## config.mk

```make
export PLATFORM = ihp-sg13g2
export DESIGN_NAME = wave_osc
export DESIGN_NICKNAME = d
export VERILOG_FILES = /design/src/rtl/wave_osc_pkg.sv /design/src/rtl/wave_osc_phase_accumulator.sv /design/src/rtl/wave_osc.sv
export SDC_FILE = /design/constraint.sdc
export NUM_CORES = 1
export LEC_CHECK = 0
export BUFFER_PORTS_ARGS = -buffer_cell sg13g2_buf_2
export CAP_MARGIN = 20
export CORE_UTILIZATION = 25
export CTS_CLUSTER_DIAMETER = 50
export DETAILED_ROUTE_END_ITERATION = 7
export HOLD_SLACK_MARGIN = 0.08
export REMOVE_ABC_BUFFERS = 1
export SKIP_LAST_GASP = 1
export SLEW_MARGIN = 0
export SYNTH_ARGS = -nofsm -noshare
export SYNTH_HDL_FRONTEND = slang
export SYNTH_SLANG_ARGS = --single-unit
```

## constraint.sdc

```tcl
create_clock -name clk -period 3.5 [get_ports clk]
set_clock_uncertainty 0.1 [all_clocks]
set_input_delay 0.7 -clock clk [delete_from_list [all_inputs] [get_ports clk]]
set_output_delay 0.7 -clock clk [all_outputs]
set_load 0.05 [all_outputs]
```

## src/rtl/wave_osc_pkg.sv

```systemverilog
// Shared definitions for the wave_osc oscillator: mode encodings and reset constants.
// Latency: n/a (types, constants and a helper function only).
// Backpressure: n/a.
package wave_osc_pkg;

  typedef enum logic [1:0] {
    MODE_SQUARE = 2'd0,
    MODE_PULSE  = 2'd1,
    MODE_SAW    = 2'd2,
    MODE_TRI    = 2'd3
  } mode_e;

  // Active mode after reset.
  localparam mode_e MODE_RESET = MODE_SQUARE;

  // Active duty after reset is half scale: 2^(res_bits-1).
  function automatic int unsigned duty_reset_value(input int unsigned res_bits);
    return 32'd1 << (res_bits - 1);
  endfunction

endpackage

```

## src/rtl/wave_osc_phase_accumulator.sv

```systemverilog
// Phase accumulator: ACC_WIDTH register advancing by incr_i every clock, with adder carry-out.
// Latency: phase register updates one clock after incr_i is presented; carry_o is combinational.
// Backpressure: none; free-running every cycle.
module phase_accumulator #(
  parameter int ACC_WIDTH = 16,
  parameter int OUT_WIDTH = 8
) (
  input  logic                 clk_i,
  input  logic                 reset_i,
  input  logic [ACC_WIDTH-1:0] incr_i,
  output logic [OUT_WIDTH-1:0] phase_msb_o,
  output logic                 carry_o
);

  logic [ACC_WIDTH-1:0] phase_q;
  logic [ACC_WIDTH-1:0] phase_d;

  // Wrapping add; the bit that falls off the top is the wrap indication.
  always_comb begin
    {carry_o, phase_d} = {1'b0, phase_q} + {1'b0, incr_i};
  end

  // Phase register, cleared by synchronous reset.
  always_ff @(posedge clk_i) begin
    if (reset_i) begin
      phase_q <= '0;
    end else begin
      phase_q <= phase_d;
    end
  end

  assign phase_msb_o = phase_q[ACC_WIDTH-1 -: OUT_WIDTH];

endmodule

```

## src/rtl/wave_osc.sv

```systemverilog
// Phase-accumulator oscillator: square / pulse / saw / triangle with wrap-aligned double-buffered controls.
// Latency: wave_out lags phase by 1 clock; load -> busy 1 clock; active change -> first affected sample 2 clocks.
// Backpressure: none; one sample per clock. Build macro WAVE_OSC_TRIANGLE_EN enables the triangle shaper (else mode 3 = saw).
module wave_osc
  import wave_osc_pkg::*;
#(
  parameter int ACC_WIDTH       = 16,
  parameter int FREQ_WIDTH      = 8,
  parameter int RESOLUTION_BITS = 8
) (
  input  logic                       clk,
  input  logic                       reset,
  input  logic                       load,
  input  logic [FREQ_WIDTH-1:0]      frequency_control,
  input  logic [1:0]                 mode,
  input  logic [RESOLUTION_BITS-1:0] duty,
  output logic [RESOLUTION_BITS-1:0] wave_out,
  output logic                       wrap,
  output logic                       busy
);

  localparam int RES = RESOLUTION_BITS;
  localparam logic [RES-1:0] DUTY_RST = RES'(duty_reset_value(RES));

  // Active (in-use) control registers.
  logic [FREQ_WIDTH-1:0] freq_a_q, freq_a_d;
  mode_e                 mode_a_q, mode_a_d;
  logic [RES-1:0]        duty_a_q, duty_a_d;

  // Shadow registers written by load, copied to active at a safe point.
  logic [FREQ_WIDTH-1:0] freq_s_q, freq_s_d;
  mode_e                 mode_s_q, mode_s_d;
  logic [RES-1:0]        duty_s_q, duty_s_d;
  logic                  pending_q, pending_d;

  // Output registers.
  logic [RES-1:0]        wave_q, wave_d;
  logic                  wrap_q, wrap_d;

  logic [ACC_WIDTH-1:0]  incr;
  logic [RES-1:0]        p;
  logic                  carry;
  logic                  apply;

  assign incr = ACC_WIDTH'(freq_a_q);

  phase_accumulator #(
    .ACC_WIDTH (ACC_WIDTH),
    .OUT_WIDTH (RES)
  ) u_phase_accumulator (
    .clk_i       (clk),
    .reset_i     (reset),
    .incr_i      (incr),
    .phase_msb_o (p),
    .carry_o     (carry)
  );

  // Shadow/active update: apply at a wrap or immediately when stopped; a load lands in the shadow after any apply.
  always_comb begin
    apply     = pending_q && (carry || (freq_a_q == '0));
    freq_a_d  = freq_a_q;
    mode_a_d  = mode_a_q;
    duty_a_d  = duty_a_q;
    freq_s_d  = freq_s_q;
    mode_s_d  = mode_s_q;
    duty_s_d  = duty_s_q;
    pending_d = pending_q;
    if (apply) begin
      freq_a_d  = freq_s_q;
      mode_a_d  = mode_s_q;
      duty_a_d  = duty_s_q;
      pending_d = 1'b0;
    end
    if (load) begin
      freq_s_d  = frequency_control;
      mode_s_d  = mode_e'(mode);
      duty_s_d  = duty;
      pending_d = 1'b1;
    end
  end

  // Waveform shaping from the current phase top bits; registered below.
  always_comb begin
    wave_d = '0;
    wrap_d = carry;
    case (mode_a_q)
      MODE_SQUARE: wave_d = p[RES-1] ? '0 : '1;
      MODE_PULSE:  wave_d = (p < duty_a_q) ? '1 : '0;
      MODE_SAW:    wave_d = p;
`ifdef WAVE_OSC_TRIANGLE_EN
      // Fold the upper half back down: rises 0..MAX-1 in steps of 2, then falls to 0.
      MODE_TRI:    wave_d = {p[RES-2:0] ^ {(RES-1){p[RES-1]}}, 1'b0};
`else
      MODE_TRI:    wave_d = p;
`endif
      default:     wave_d = p;
    endcase
  end

  // Control and output state; reset discards any pending update.
  always_ff @(posedge clk) begin
    if (reset) begin
      freq_a_q  <= '0;
      mode_a_q  <= MODE_RESET;
      duty_a_q  <= DUTY_RST;
      freq_s_q  <= '0;
      mode_s_q  <= MODE_SQUARE;
      duty_s_q  <= '0;
      pending_q <= 1'b0;
      wave_q    <= '0;
      wrap_q    <= 1'b0;
    end else begin
      freq_a_q  <= freq_a_d;
      mode_a_q  <= mode_a_d;
      duty_a_q  <= duty_a_d;
      freq_s_q  <= freq_s_d;
      mode_s_q  <= mode_s_d;
      duty_s_q  <= duty_s_d;
      pending_q <= pending_d;
      wave_q    <= wave_d;
      wrap_q    <= wrap_d;
    end
  end

  assign wave_out = wave_q;
  assign wrap     = wrap_q;
  assign busy     = pending_q;

endmodule

```

== After elaboration in Yosys (flattened, before gate mapping) ==
Index checks and enable logic that the tools add are counted.

* Register bits: 62
* Input bits: 21
* Output and inout bits: 10
* Logic and storage cells: 26

* $add $sub $neg: 1
* Magnitude comparators: 1
* Eq/ne operators: 3
* Muxes and demuxes: 5
* Reductions and logical operators: 6

{| class="wikitable"
|+ Operator list
! kind !! count
|-
| $pmux W8 S3 || 1
|-
| $add A16 B8 Y17 || 1
|-
| $mux W8 || 2
|-
| $logic_not A8 Y1 || 1
|-
| $lt A8 B8 Y1 || 1
|-
| $eq A2 B2 Y1 const B || 2
|-
| $eq A2 B1 Y1 const B || 1
|-
| $logic_not A2 Y1 || 1
|-
| $mux W1 || 2
|-
| $reduce_bool A2 Y1 || 1
|-
| $reduce_or A2 Y1 || 1
|-
| $logic_and A1 B1 Y1 || 1
|-
| $logic_or A1 B1 Y1 || 1
|}

== Depth between registers and ports, before layout ==
Gate-level depths: netlist of the first run.

* Depth after elaboration: 5
* Depth in mapped cells: 7
* Mapped depth without buffers: 6

== By module ==
Synthesis of the first run repeated with hierarchy kept, for this count alone.

* Cells, all modules: 392
* Area, all modules: 6109.0 µm²

{| class="wikitable"
|+ By module, submodules not included
! module !! times used !! cells each !! area an instance (µm²) !! seq. area each (µm²)
|-
| wave_osc || 1 || 224 || 3766.7 || 2253.5
|-
| phase_accumulator || 1 || 168 || 2342.3 || 783.8
|}

== Least setup slack after synthesis of the first run ==
Ideal clock, no wire load.

* Path kind: input to register
* Start: input port load
* End: register duty_s_q[1]
* Library setup time: 0.126 ns
* Arrival: 1.264 ns
* Path slack: 2.009 ns
* Stages: 5
* Buffers on the path: 2
* Path through: buf_1 > inv_1 > buf_1 > nand2_1 > a21oi_1

{| class="wikitable"
|+ RTL lines
! item !! RTL line !! RTL
|-
| start, declared || wave_osc.sv:13 || <nowiki>input logic load,</nowiki>
|-
| end signal, assigned || wave_osc.sv:118 || <nowiki>duty_s_q <= duty_s_d;</nowiki>
|-
| end, declared || wave_osc.sv:33 || <nowiki>logic [RES-1:0] duty_s_q, duty_s_d;</nowiki>
|}

== Worst setup path in the final report of the first run ==
* Start: register freq_a_q[1]
* End: register freq_a_q[7]

* Word-level cells in the longest chain between the ends: 3
* Elaborated cells on any way between the ends: 4
* Classes of those cells: 1 x add/sub; 3 x reduce/logical

{| class="wikitable"
|+ RTL lines
! item !! RTL line !! RTL
|-
| start, declared || wave_osc.sv:26 || <nowiki>logic [FREQ_WIDTH-1:0] freq_a_q, freq_a_d;</nowiki>
|-
| start signal, assigned || wave_osc.sv:113 || <nowiki>freq_a_q <= freq_a_d;</nowiki>
|-
| $add A16 B8 Y17 or $logic_not A8 Y1 (tied branches) || wave_osc_phase_accumulator.sv:20, wave_osc.sv:60 ||
|-
| $logic_or A1 B1 Y1 * || wave_osc.sv:60 || <nowiki>apply = pending_q && (carry || (freq_a_q == '0));</nowiki>
|-
| $logic_and A1 B1 Y1 * || wave_osc.sv:60 ||
|}

Mark *: on every way between the ends. The rest lies on a longest branch, timed or not.
A chain may end at the register's enable or synchronous reset.

==> results of run 1 <==
==> cells in the final DEF (no fill, tap or decap), types with 2 or more instances in the layout <==
master,Yosys,layout
a221oi_1,5,5
nor3_1,14,14
nand4_1,3,3
and2_1,3,3
a22oi_1,6,6
a21o_1,18,18
o21ai_1,13,13
buf_2,3,30
xnor2_1,18,18
and3_1,3,3
nor2_1,23,23
buf_1,12,22
nor2b_1,2,2
buf_16,0,16
nand3_1,15,15
inv_1,34,36
nor4_1,5,5
nand2_1,46,46
a21oi_1,41,41
tiehi,1,62
dfrbpq_1,62,62
nor3_2,2,2
or3_1,2,2
==> worst max path at each step <==
stage / from / endpoint / slack, ps / cells after the start
2_1_floorplan: freq_a_q[2] / freq_a_q[0] / 1560 / 6
3_3_place_gp: freq_a_q[1] / freq_a_q[1] / 1680 / 7
3_5_place_dp: freq_a_q[1] / freq_a_q[1] / 1590 / 7
4_1_cts: freq_a_q[1] / freq_a_q[7] / 1560 / 7
5_1_grt: freq_a_q[2] / freq_a_q[7] / 1420 / 7
6_report: freq_a_q[1] / freq_a_q[7] / 1580 / 7
==> final cells by class <==
cell class | count | area, µm²
flip-flops and latches | 62 | 3037
repair buffers | 52 | 431.8
clock buffers | 17 | 749.3
tie cells | 62 | 450.0
clock inverters | 2 | 10.89
multi-input cells | 224 | 2179
inverters | 34 | 185.1
fillers | 1455 | 14890
==> stage by stage <==
step / instance area (µm²) / instances / total power (µW) / utilization / setup WS (ps)
after floorplan: 5851 / 382 / 1062 / - / 1558
after global placement: 6283 / 434 / 1100 / 0.2864 / 1680
after detailed placement: 6283 / 434 / 1102 / 0.2864 / 1593
after CTS: 7044 / 453 / 2053 / 0.3211 / 1564
after global routing: 7044 / 453 / 2099 / 0.3211 / 1424
final: 7044 / 453 / 2036 / 0.3211 / 1580
==> per-layer routing <==
layer	vias up	part of all wire	routed length, µm
Metal3	32	0.44	4065
Metal4	0	0.014	131
Metal5	-	0	0
Metal2	1069	0.55	5114
Metal1	1359	-	-
==> critical path, stage by stage, from the launching register on <==
cell,delay (ps)
dfrbpq_1,220
a22oi_1,130
nor2_1,160
a221oi_1,200
o21ai_1,350
buf_1,230
and3_1,260
a21o_1,150
==> power by group <==
part / internal, µW / total [µW] / switching (µW)
Sequential: 990 / 1000 / 11.6
Combinational: 31.6 / 93.1 / 61.5
Clock: 684 / 941 / 257
==> state kept, by name (all words and copies together) (netlist names) <==
signal                       count
wrap                             1
duty_s_q                         8
wave_out                         8
busy                             1
mode_s_q                         2
duty_a_q                         8
u_phase_accumulator.phase_q     16
mode_a_q                         2
freq_a_q                         8
freq_s_q                         8
==> cells by family (layout without fill, tap and decap cells) <==
kind of cell / Yosys count / after routing / share of synthesized area
simple gates: 121 / 121 / 0.1850
buf+inv: 51 / 105 / 0.06069
xor+xnor: 19 / 19 / 0.04959
flops: 62 / 62 / 0.5462
compound gates: 83 / 83 / 0.1540
mux: 1 / 1 / 0.003263
other cells: 1 / 62 / 0.001305
==> run summary, run 1 <==
CP Class - reg2reg
global-route wire length before repair - 15540 µm
GR Util All Layers - 0.04045
Clock Tree Buf Depth - 2
main area contributors after synthesis - dfrbpq_1 (55%), a21oi_1 (6.7%), nand2_1 (6.0%)
leakage dissipation - 0.9612 µW
CTS root buf - buf_8
status - finished with violations
Port Buffers - 30
Mean Syn Cell Area - 16.45 µm²
pin count of the biggest net entering global routing - 17
final-report hold violation count - 0
Hold/Removal Path Class - reg2reg
per-cell routed wire length - 20.55 µm
CTS Buf Count - 17
biggest area consumer among synthesized cells - dfrbpq_1
max-fanout violation count - 1
crit path launch type - register
Metal2 GRT Util - 0.1026
n_diodes - 0
Worst R2R Start - freq_a_q[1]
Area growth, synth to finish - 26.66%
hold buffers post-CTS - 0
PwrDens - 289.1 mW/mm²
vias in the first global route - 2663
# H-tree levels - 4
busiest layer in global routing - Metal2
slew margin rel. - 0.8537
GRT overflow - 0
top-count cell post-synth - dfrbpq_1
DP HPWL - 7196 µm
Tcrit/Tclk final - 0.5485
Fin Hold WS - 205.1 ps
Starting DRT DRC Count - 161
crit path DAT - 1990 ps
setup TNS - 0 ps
clock sink count - 62
post-synthesis register bit count - 62
nets - 474
Metal3 GRT Util - 0.06270
Worst VDD drop - 0.002079 V
cts repair resizes - 0
final wirelength - 9311 µm
Cells after Synth - 338
Max-cap violations - 0
Hold Path Depth - 2
worst slew pin tran - 366.9 ps
Syn. warnings - 1
reg-to-reg endpoint - freq_a_q[7]
commonest cells in the netlist - dfrbpq_1 (62), nand2_1 (46), a21oi_1 (41), inv_1 (34), nor2_1 (23)
Final Max Slew Viols - 0
Worst Hold End - duty_s_q[3]
number of nets with antenna violations after routing - 0
Yosys cell types - 29
Tap Count - 0
Metal4 Use GR - 0.0007947
via count - 2460
CP Max Fanout - 8
CP endpoint kind - register
Worst EP required - 3570 ps
violated checks - fanout limit
R2R depth - 7
die height - 184.1 µm
Mapped Area - 0.005561 mm²
# IOs - 31
GP Congestion - 0.4542
worst skew pair latency - 290 ps
initial antenna violation count - 0
Main synth FF type - dfrbpq_1
startpoint of the worst hold path - duty_s_q[3]
r2r setup slk - 1580 ps
CTS clk-pin slew, worst paths - 30 ps
Setup violations, final - 0
die width - 184.1 µm
Rows - 39
Period minus WS final - 1920 ps
die area - 0.03391 mm²
CTS tree - done
DR pass1 iterations - 4
max frequency - 520.9 MHz
DR DRC count - 0
sequential cell area fraction in the yosys report - 0.5462
unrepaired setup endpoints after global routing - false
vias per cell - 5.430
CORE AREA - 0.02194 mm²
Initial Util - 0.2535
ratio of cells with drive above 1 in the final layout - 0.1082
Synth top area share - 0.5462
postcts setup bufs - 0
Power figures use the tool's default switching activity.
==> run 2: changes to the inputs <==
Settings changed: ABC_AREA from default to 1.
Clock period 3.5 ns to 1.66 ns, I/O delays scaled along.
==> run 2 against run 1 <==
  * The flow finishes with violations (fanout limit, setup timing)
  * Setup slack lost 1900 ps
  * Sequential power grew to 2.6 times the previous value
  * Clock power grew 110%
  * Largest power group unchanged
==> run summary, run 2 <==
Worst EP required - 1720 ps
Initial Util - 0.2553
die area - 0.03278 mm²
Setup violations, final - 26
Metal2 GRT Util - 0.1056
violated checks - fanout limit, setup timing
Rows - 38
crit path launch type - register
DP HPWL - 6886 µm
Final Max Slew Viols - 0
# H-tree levels - 4
CORE AREA - 0.02089 mm²
startpoint of the worst hold path - load
biggest area consumer among synthesized cells - dfrbpq_1
Worst VDD drop - 0.01838 V
Synth top area share - 0.5696
Final Util - 0.3577
global-route wire length before repair - 15430 µm
GR Util All Layers - 0.04139
CP endpoint kind - register
Period minus WS final - 1958 ps
Worst Hold End - duty_s_q[7]
die height - 181.1 µm
via count - 2496
CTS root buf - buf_8
worst skew pair latency - 290 ps
initial antenna violation count - 0
busiest layer in global routing - Metal2
Mapped Area - 0.005333 mm²
commonest non-fill, non-tap cell in the layout - buf_1
Clock Tree Buf Depth - 2
Max-cap violations - 0
ratio of cells with drive above 1 in the final layout - 0.1680
Cells after Synth - 342
top-count cell post-synth - dfrbpq_1
PwrDens - 819.7 mW/mm²
clock sink count - 62
slew margin rel. - 0.9299
Starting DRT DRC Count - 104
total power - 6124 µW
CP peak stage delay - 190 ps
Metal3 GRT Util - 0.06399
Tap Count - 0
vias per cell - 4.819
Hold Path Depth - 2
Largest Register - u_phase_accumulator.phase_q
Metal4 Use GR - 0.0008205
Fin Hold WS - 97.82 ps
DR pass1 iterations - 4
max frequency - 510.7 MHz
r2r setup slk - -300 ps
status - finished with violations
post-synthesis register bit count - 62
die width - 181.1 µm
worst slew pin tran - 175.7 ps
max-fanout violation count - 1
commonest cells in the netlist - dfrbpq_1 (62), nand2_1 (56), inv_1 (45), a21oi_1 (34), o21ai_1 (29)
CTS clk-pin slew, worst paths - 30 ps
xor and xnor area share after synthesis - 0.01089
CP bufs+invs - 1
reg-to-reg endpoint - duty_a_q[3]
Area growth, synth to finish - 40.12%
Simple-Gate Fraction of Synth Area - 0.2293
n_diodes - 0
nets - 539
crit path DAT - 2020 ps
final wirelength - 9419 µm
per-cell routed wire length - 18.18 µm
dpl ws - -160.8 ps
cell family with most CP delay - simple AND/OR/NAND/NOR gates
CTS tree - done
mux contribution to synthesized area - 0
CP Max Fanout - 8
main area contributors after synthesis - dfrbpq_1 (57%), nand2_1 (7.6%), a21oi_1 (5.8%)
Worst R2R Start - u_phase_accumulator.phase_q[0]
Syn. warnings - 1
pin count of the biggest net entering global routing - 17
leakage dissipation - 0.8783 µW
Hold/Removal Path Class - in2reg
GP Congestion - 0.4669
Tcrit/Tclk final - 1.180
# IOs - 31
sequential cell area fraction in the yosys report - 0.5696
DR DRC count - 0
Main synth FF type - dfrbpq_1
Slowest cell on crit path - dfrbpq_2
most frequent cells in the layout - buf_1 (72), tiehi (62), dfrbpq_1 (59)
unrepaired setup endpoints after global routing - true
CTS Buf Count - 17
Mean Syn Cell Area - 15.59 µm²
post-route setup slack - -298.1 ps
vias in the first global route - 2655
GRT overflow - 0
number of nets with antenna violations after routing - 0
Compound-Gate Fraction of Synth Area - 0.1208
critical-path cell list - nand2_2 > o21ai_1 > nand2_2 > nand3_1 > nand3_1 > nand2_1 > nand3_1 > nand2_2 > nand4_1 > nor3_2 > nand3_1 > nand2_2 > nand2_2 > buf_8 > nand2_1 > nor2b_1
max FFs per register - 16
largest family of logic cells by synthesized area - simple AND/OR/NAND/NOR gates
R2R depth - 16
Port Buffers - 30
Most Frequent Cell on Critical Path - nand2_2
CP Class - reg2reg
Yosys cell types - 23
final-report hold violation count - 0
-- run 2: where the power goes --
group	total [µW]	switching (µW)	internal (µW)
registers	2630	124	2510
logic	1530	814	712
clock network	1970	523	1440
total	6120	1460	4660
-- run 2: kinds of logic after synthesis --
kind of cell           after synthesis
XOR/XNOR                             4
flip-flops                          62
other                                1
AND/OR/NAND/NOR                    146
AO/OA/AOI/OAI                       69
buffers and inverters               60
-- run 2: final cells by class --
type	instances	area [µm²]
Clock buffer	17	749.3
Clock inverter	2	10.89
Multi-Input combinational cell	219	2019
Inverter	45	252.2
Timing Repair Buffer	111	947.1
Fill cell	1364	13420
Tie cell	62	450.0
Sequential cell	62	3043
-- run 2: worst max-delay path by stage --
stage | cells after the start | from | slack (ps) | end
finish | 16 | u_phase_accumulator.phase_q[0] | -300 | duty_a_q[3]
global route | 16 | u_phase_accumulator.phase_q[0] | -480 | mode_a_q[1]
CTS | 16 | u_phase_accumulator.phase_q[0] | -170 | freq_a_q[3]
detailed placement | 16 | u_phase_accumulator.phase_q[0] | -160 | freq_a_q[3]
global placement | 16 | u_phase_accumulator.phase_q[0] | -90 | freq_a_q[6]
floorplan | 15 | freq_a_q[0] | -320 | freq_a_q[0]
-- run 2: what timing repair did --
action                                  CTS  global route
gates resized for setup                   8            26
gates cloned                              0             0
endpoints found under the setup margin   21            28
setup buffers                            45            38
hold endpoints to repair                  1             0
hold buffers                              1             0
pin swaps                                 1             8
-- run 2: routing by layer --
layer,wire length (µm),part of all wire
Metal5,0,0
Metal4,216,0.023
Metal3,3928,0.42
Metal2,5273,0.56
-- run 2: metrics by stage --
| step | instance area [µm²] | instances | TNS, ps |
|---|---|---|---|
| 3_3_place_gp | 6312 | 467 | -1344 |
| 4_1_cts | 7432 | 530 | -3188 |
| 5_1_grt | 7472 | 518 | -10410 |
| 3_5_place_dp | 6312 | 467 | -2541 |
| 2_1_floorplan | 5657 | 388 | -5522 |
| 6_report | 7472 | 518 | -6121 |
==> run 3: changes to the inputs <==
Settings changed: CORE_MARGIN from default to 18, CTS_BUF_LIST from default to sg13g2_buf_8.
==> run 3 against run 2 <==
  * The flow still finishes with violations (fanout limit, setup timing)
  * Sequential power about the same
  * Routed wire length down 1.7%
  * Combinational power down 4%
  * Critical path depth unchanged
  * Clock power down 41%
  * Non-clock buffer count down 11
  * Setup slack better by 35 ps
  * Flip-flop and latch count unchanged
  * Critical endpoint is now freq_a_q[7]
  * Highest routed layer unchanged
==> run summary, run 3 (synthesis gave the netlist of run 2 again) <==
GRT overflow - 0
leakage dissipation - 0.8961 µW
worst slew pin tran - 203.8 ps
Initial Util - 0.2553
Routed Metal2 length - 5111 µm
reg-to-reg endpoint - freq_a_q[7]
vias per cell - 4.895
pin count of the biggest net entering global routing - 17
worst skew pair latency - 220 ps
CORE AREA - 0.02089 mm²
PwrDens - 749.2 mW/mm²
critical-path cell list - nand2_2 > o21ai_1 > nand2_2 > nand3_1 > nand3_1 > nand2_1 > nand3_1 > nand2_2 > nand4_1 > nor3_2 > nand3_1 > nand2_2 > nand2_2 > buf_4 > nand2b_1 > nor2b_1
Starting DRT DRC Count - 97
unrepaired setup endpoints after global routing - true
Hold Path Depth - 2
post-route setup slack - -263.4 ps
Comb power frac - 0.280
fillers - 1391
Most Frequent Cell on Critical Path - nand2_2
sw frac - 0.2532
Port Buffers - 30
Worst R2R Start - u_phase_accumulator.phase_q[0]
max FFs per register - 16
Max-cap violations - 0
CTS Buf Count - 17
DR pass1 iterations - 4
CP Class - reg2reg
Area growth, synth to finish - 31.51%
DP HPWL - 6843 µm
sequential share of power - 0.500
number of nets with antenna violations after routing - 0
# H-tree levels - 4
vias in the first global route - 2615
Internal - 3923 µW
per-cell routed wire length - 18.27 µm
CTS clk-pin slew, worst paths - 30 ps
CP Max Fanout - 8
violated checks - fanout limit, setup timing
final wirelength - 9261 µm
R2R depth - 16
Inst Count DP - 467
Tcrit/Tclk final - 1.159
max-fanout violation count - 1
Worst Hold End - duty_s_q[7]
GR Util All Layers - 0.03959
CP peak stage delay - 190 ps
crit path launch type - register
n_diodes - 0
crit path DAT - 1920 ps
slew margin rel. - 0.9187
clock power share - 0.220
Non-Filler Instances - 507
final-report hold violation count - 0
CTS tree - done
Design Area, Final - 0.007013 mm²
die area - 0.03314 mm²
global-route wire length before repair - 14910 µm
commonest non-fill, non-tap cell in the layout - tiehi
Slowest cell on crit path - dfrbpq_2
startpoint of the worst hold path - load
ratio of cells with drive above 1 in the final layout - 0.1775
nets - 528
Clock Tree Buf Depth - 2
via count - 2482
GP Congestion - 0.4716
# IOs - 31
Period minus WS final - 1923 ps
CTS root buf - buf_8
r2r setup slk - -260 ps
most frequent cells in the layout - tiehi (62), buf_1 (59), dfrbpq_1 (58)
cell family with most CP delay - simple AND/OR/NAND/NOR gates
CP endpoint kind - register
CP bufs+invs - 1
DR DRC count - 0
Rows - 38
Fin Hold WS - 157.5 ps
initial antenna violation count - 0
area of placed instances - 0.006316 mm²
max frequency - 519.9 MHz
clock sink count - 62
hold buffers post-CTS - 0
die width - 182.1 µm
Tap Count - 0
total power - 5254 µW
Final Max Slew Viols - 0
WL Metal3 - 3947 µm
status - finished with violations
Largest Register - u_phase_accumulator.phase_q
switching pwr - 1331 µW
routed wl Metal4 - 202 µm
Setup violations, final - 24
Worst VDD drop - 0.006150 V
Hold/Removal Path Class - in2reg
Worst EP required - 1660 ps
die height - 182.1 µm
run 3: worst max-delay path by stage:
| stage | from | to | slack, ps | cells past startpoint |
|---|---|---|---|---|
| floorplan | freq_a_q[0] | freq_a_q[0] | -320 | 15 |
| global placement | u_phase_accumulator.phase_q[0] | freq_a_q[1] | -110 | 16 |
| detailed placement | u_phase_accumulator.phase_q[0] | freq_a_q[7] | -200 | 16 |
| CTS | u_phase_accumulator.phase_q[0] | freq_a_q[7] | -180 | 16 |
| global route | freq_a_q[1] | freq_a_q[7] | -450 | 16 |
| finish | u_phase_accumulator.phase_q[0] | freq_a_q[7] | -260 | 16 |
run 3: what timing repair did:
item | in CTS | in global routing
setup buffers | 25 | 16
gates resized for setup | 3 | 29
pin swaps | 2 | 2
endpoints found under the setup margin | 24 | 29
run 3: layer usage:
layer,track usage,share of wire,up-vias
Metal5,0,0,-
Metal2,0.09451,0.55,1036
Metal4,0.002852,0.022,0
Metal1,-,-,1422
Metal3,0.06471,0.43,24
run 3: layout make-up:
| cell class | count | area (µm²) | share of cell area |
|---|---|---|---|
| sequential | 62 | 3045 | 0.4342 |
| clock inverter | 2 | 10.89 | 0.001552 |
| inverter | 45 | 252.2 | 0.03596 |
| timing repair buffer | 100 | 840.1 | 0.1198 |
| tie | 62 | 450.0 | 0.06417 |
| clock buffer | 17 | 401.0 | 0.05718 |
| multi-input combinational | 219 | 2014 | 0.2872 |
run 3: power by group through the flow:
stage | logic [µW] | registers, µW | clock network (µW)
4_1_cts | 1400 | 2620 | 1190
3_3_place_gp | 1360 | 2640 | 0
2_1_floorplan | 827 | 2720 | 0
6_report | 1470 | 2630 | 1160
5_1_grt | 1640 | 2660 | 1240
3_5_place_dp | 1380 | 2640 | 0
run 3: metrics by stage:
step / setup TNS (ps) / worst slack [ps] / utilization
after floorplan: -5522 / -316.6 / -
after global placement: -1482 / -109.3 / 0.3023
after detailed placement: -3218 / -203.7 / 0.3023
after CTS: -3171 / -183.2 / 0.3311
after global routing: -9291 / -450.0 / 0.3357
final: -4818 / -263.4 / 0.3357
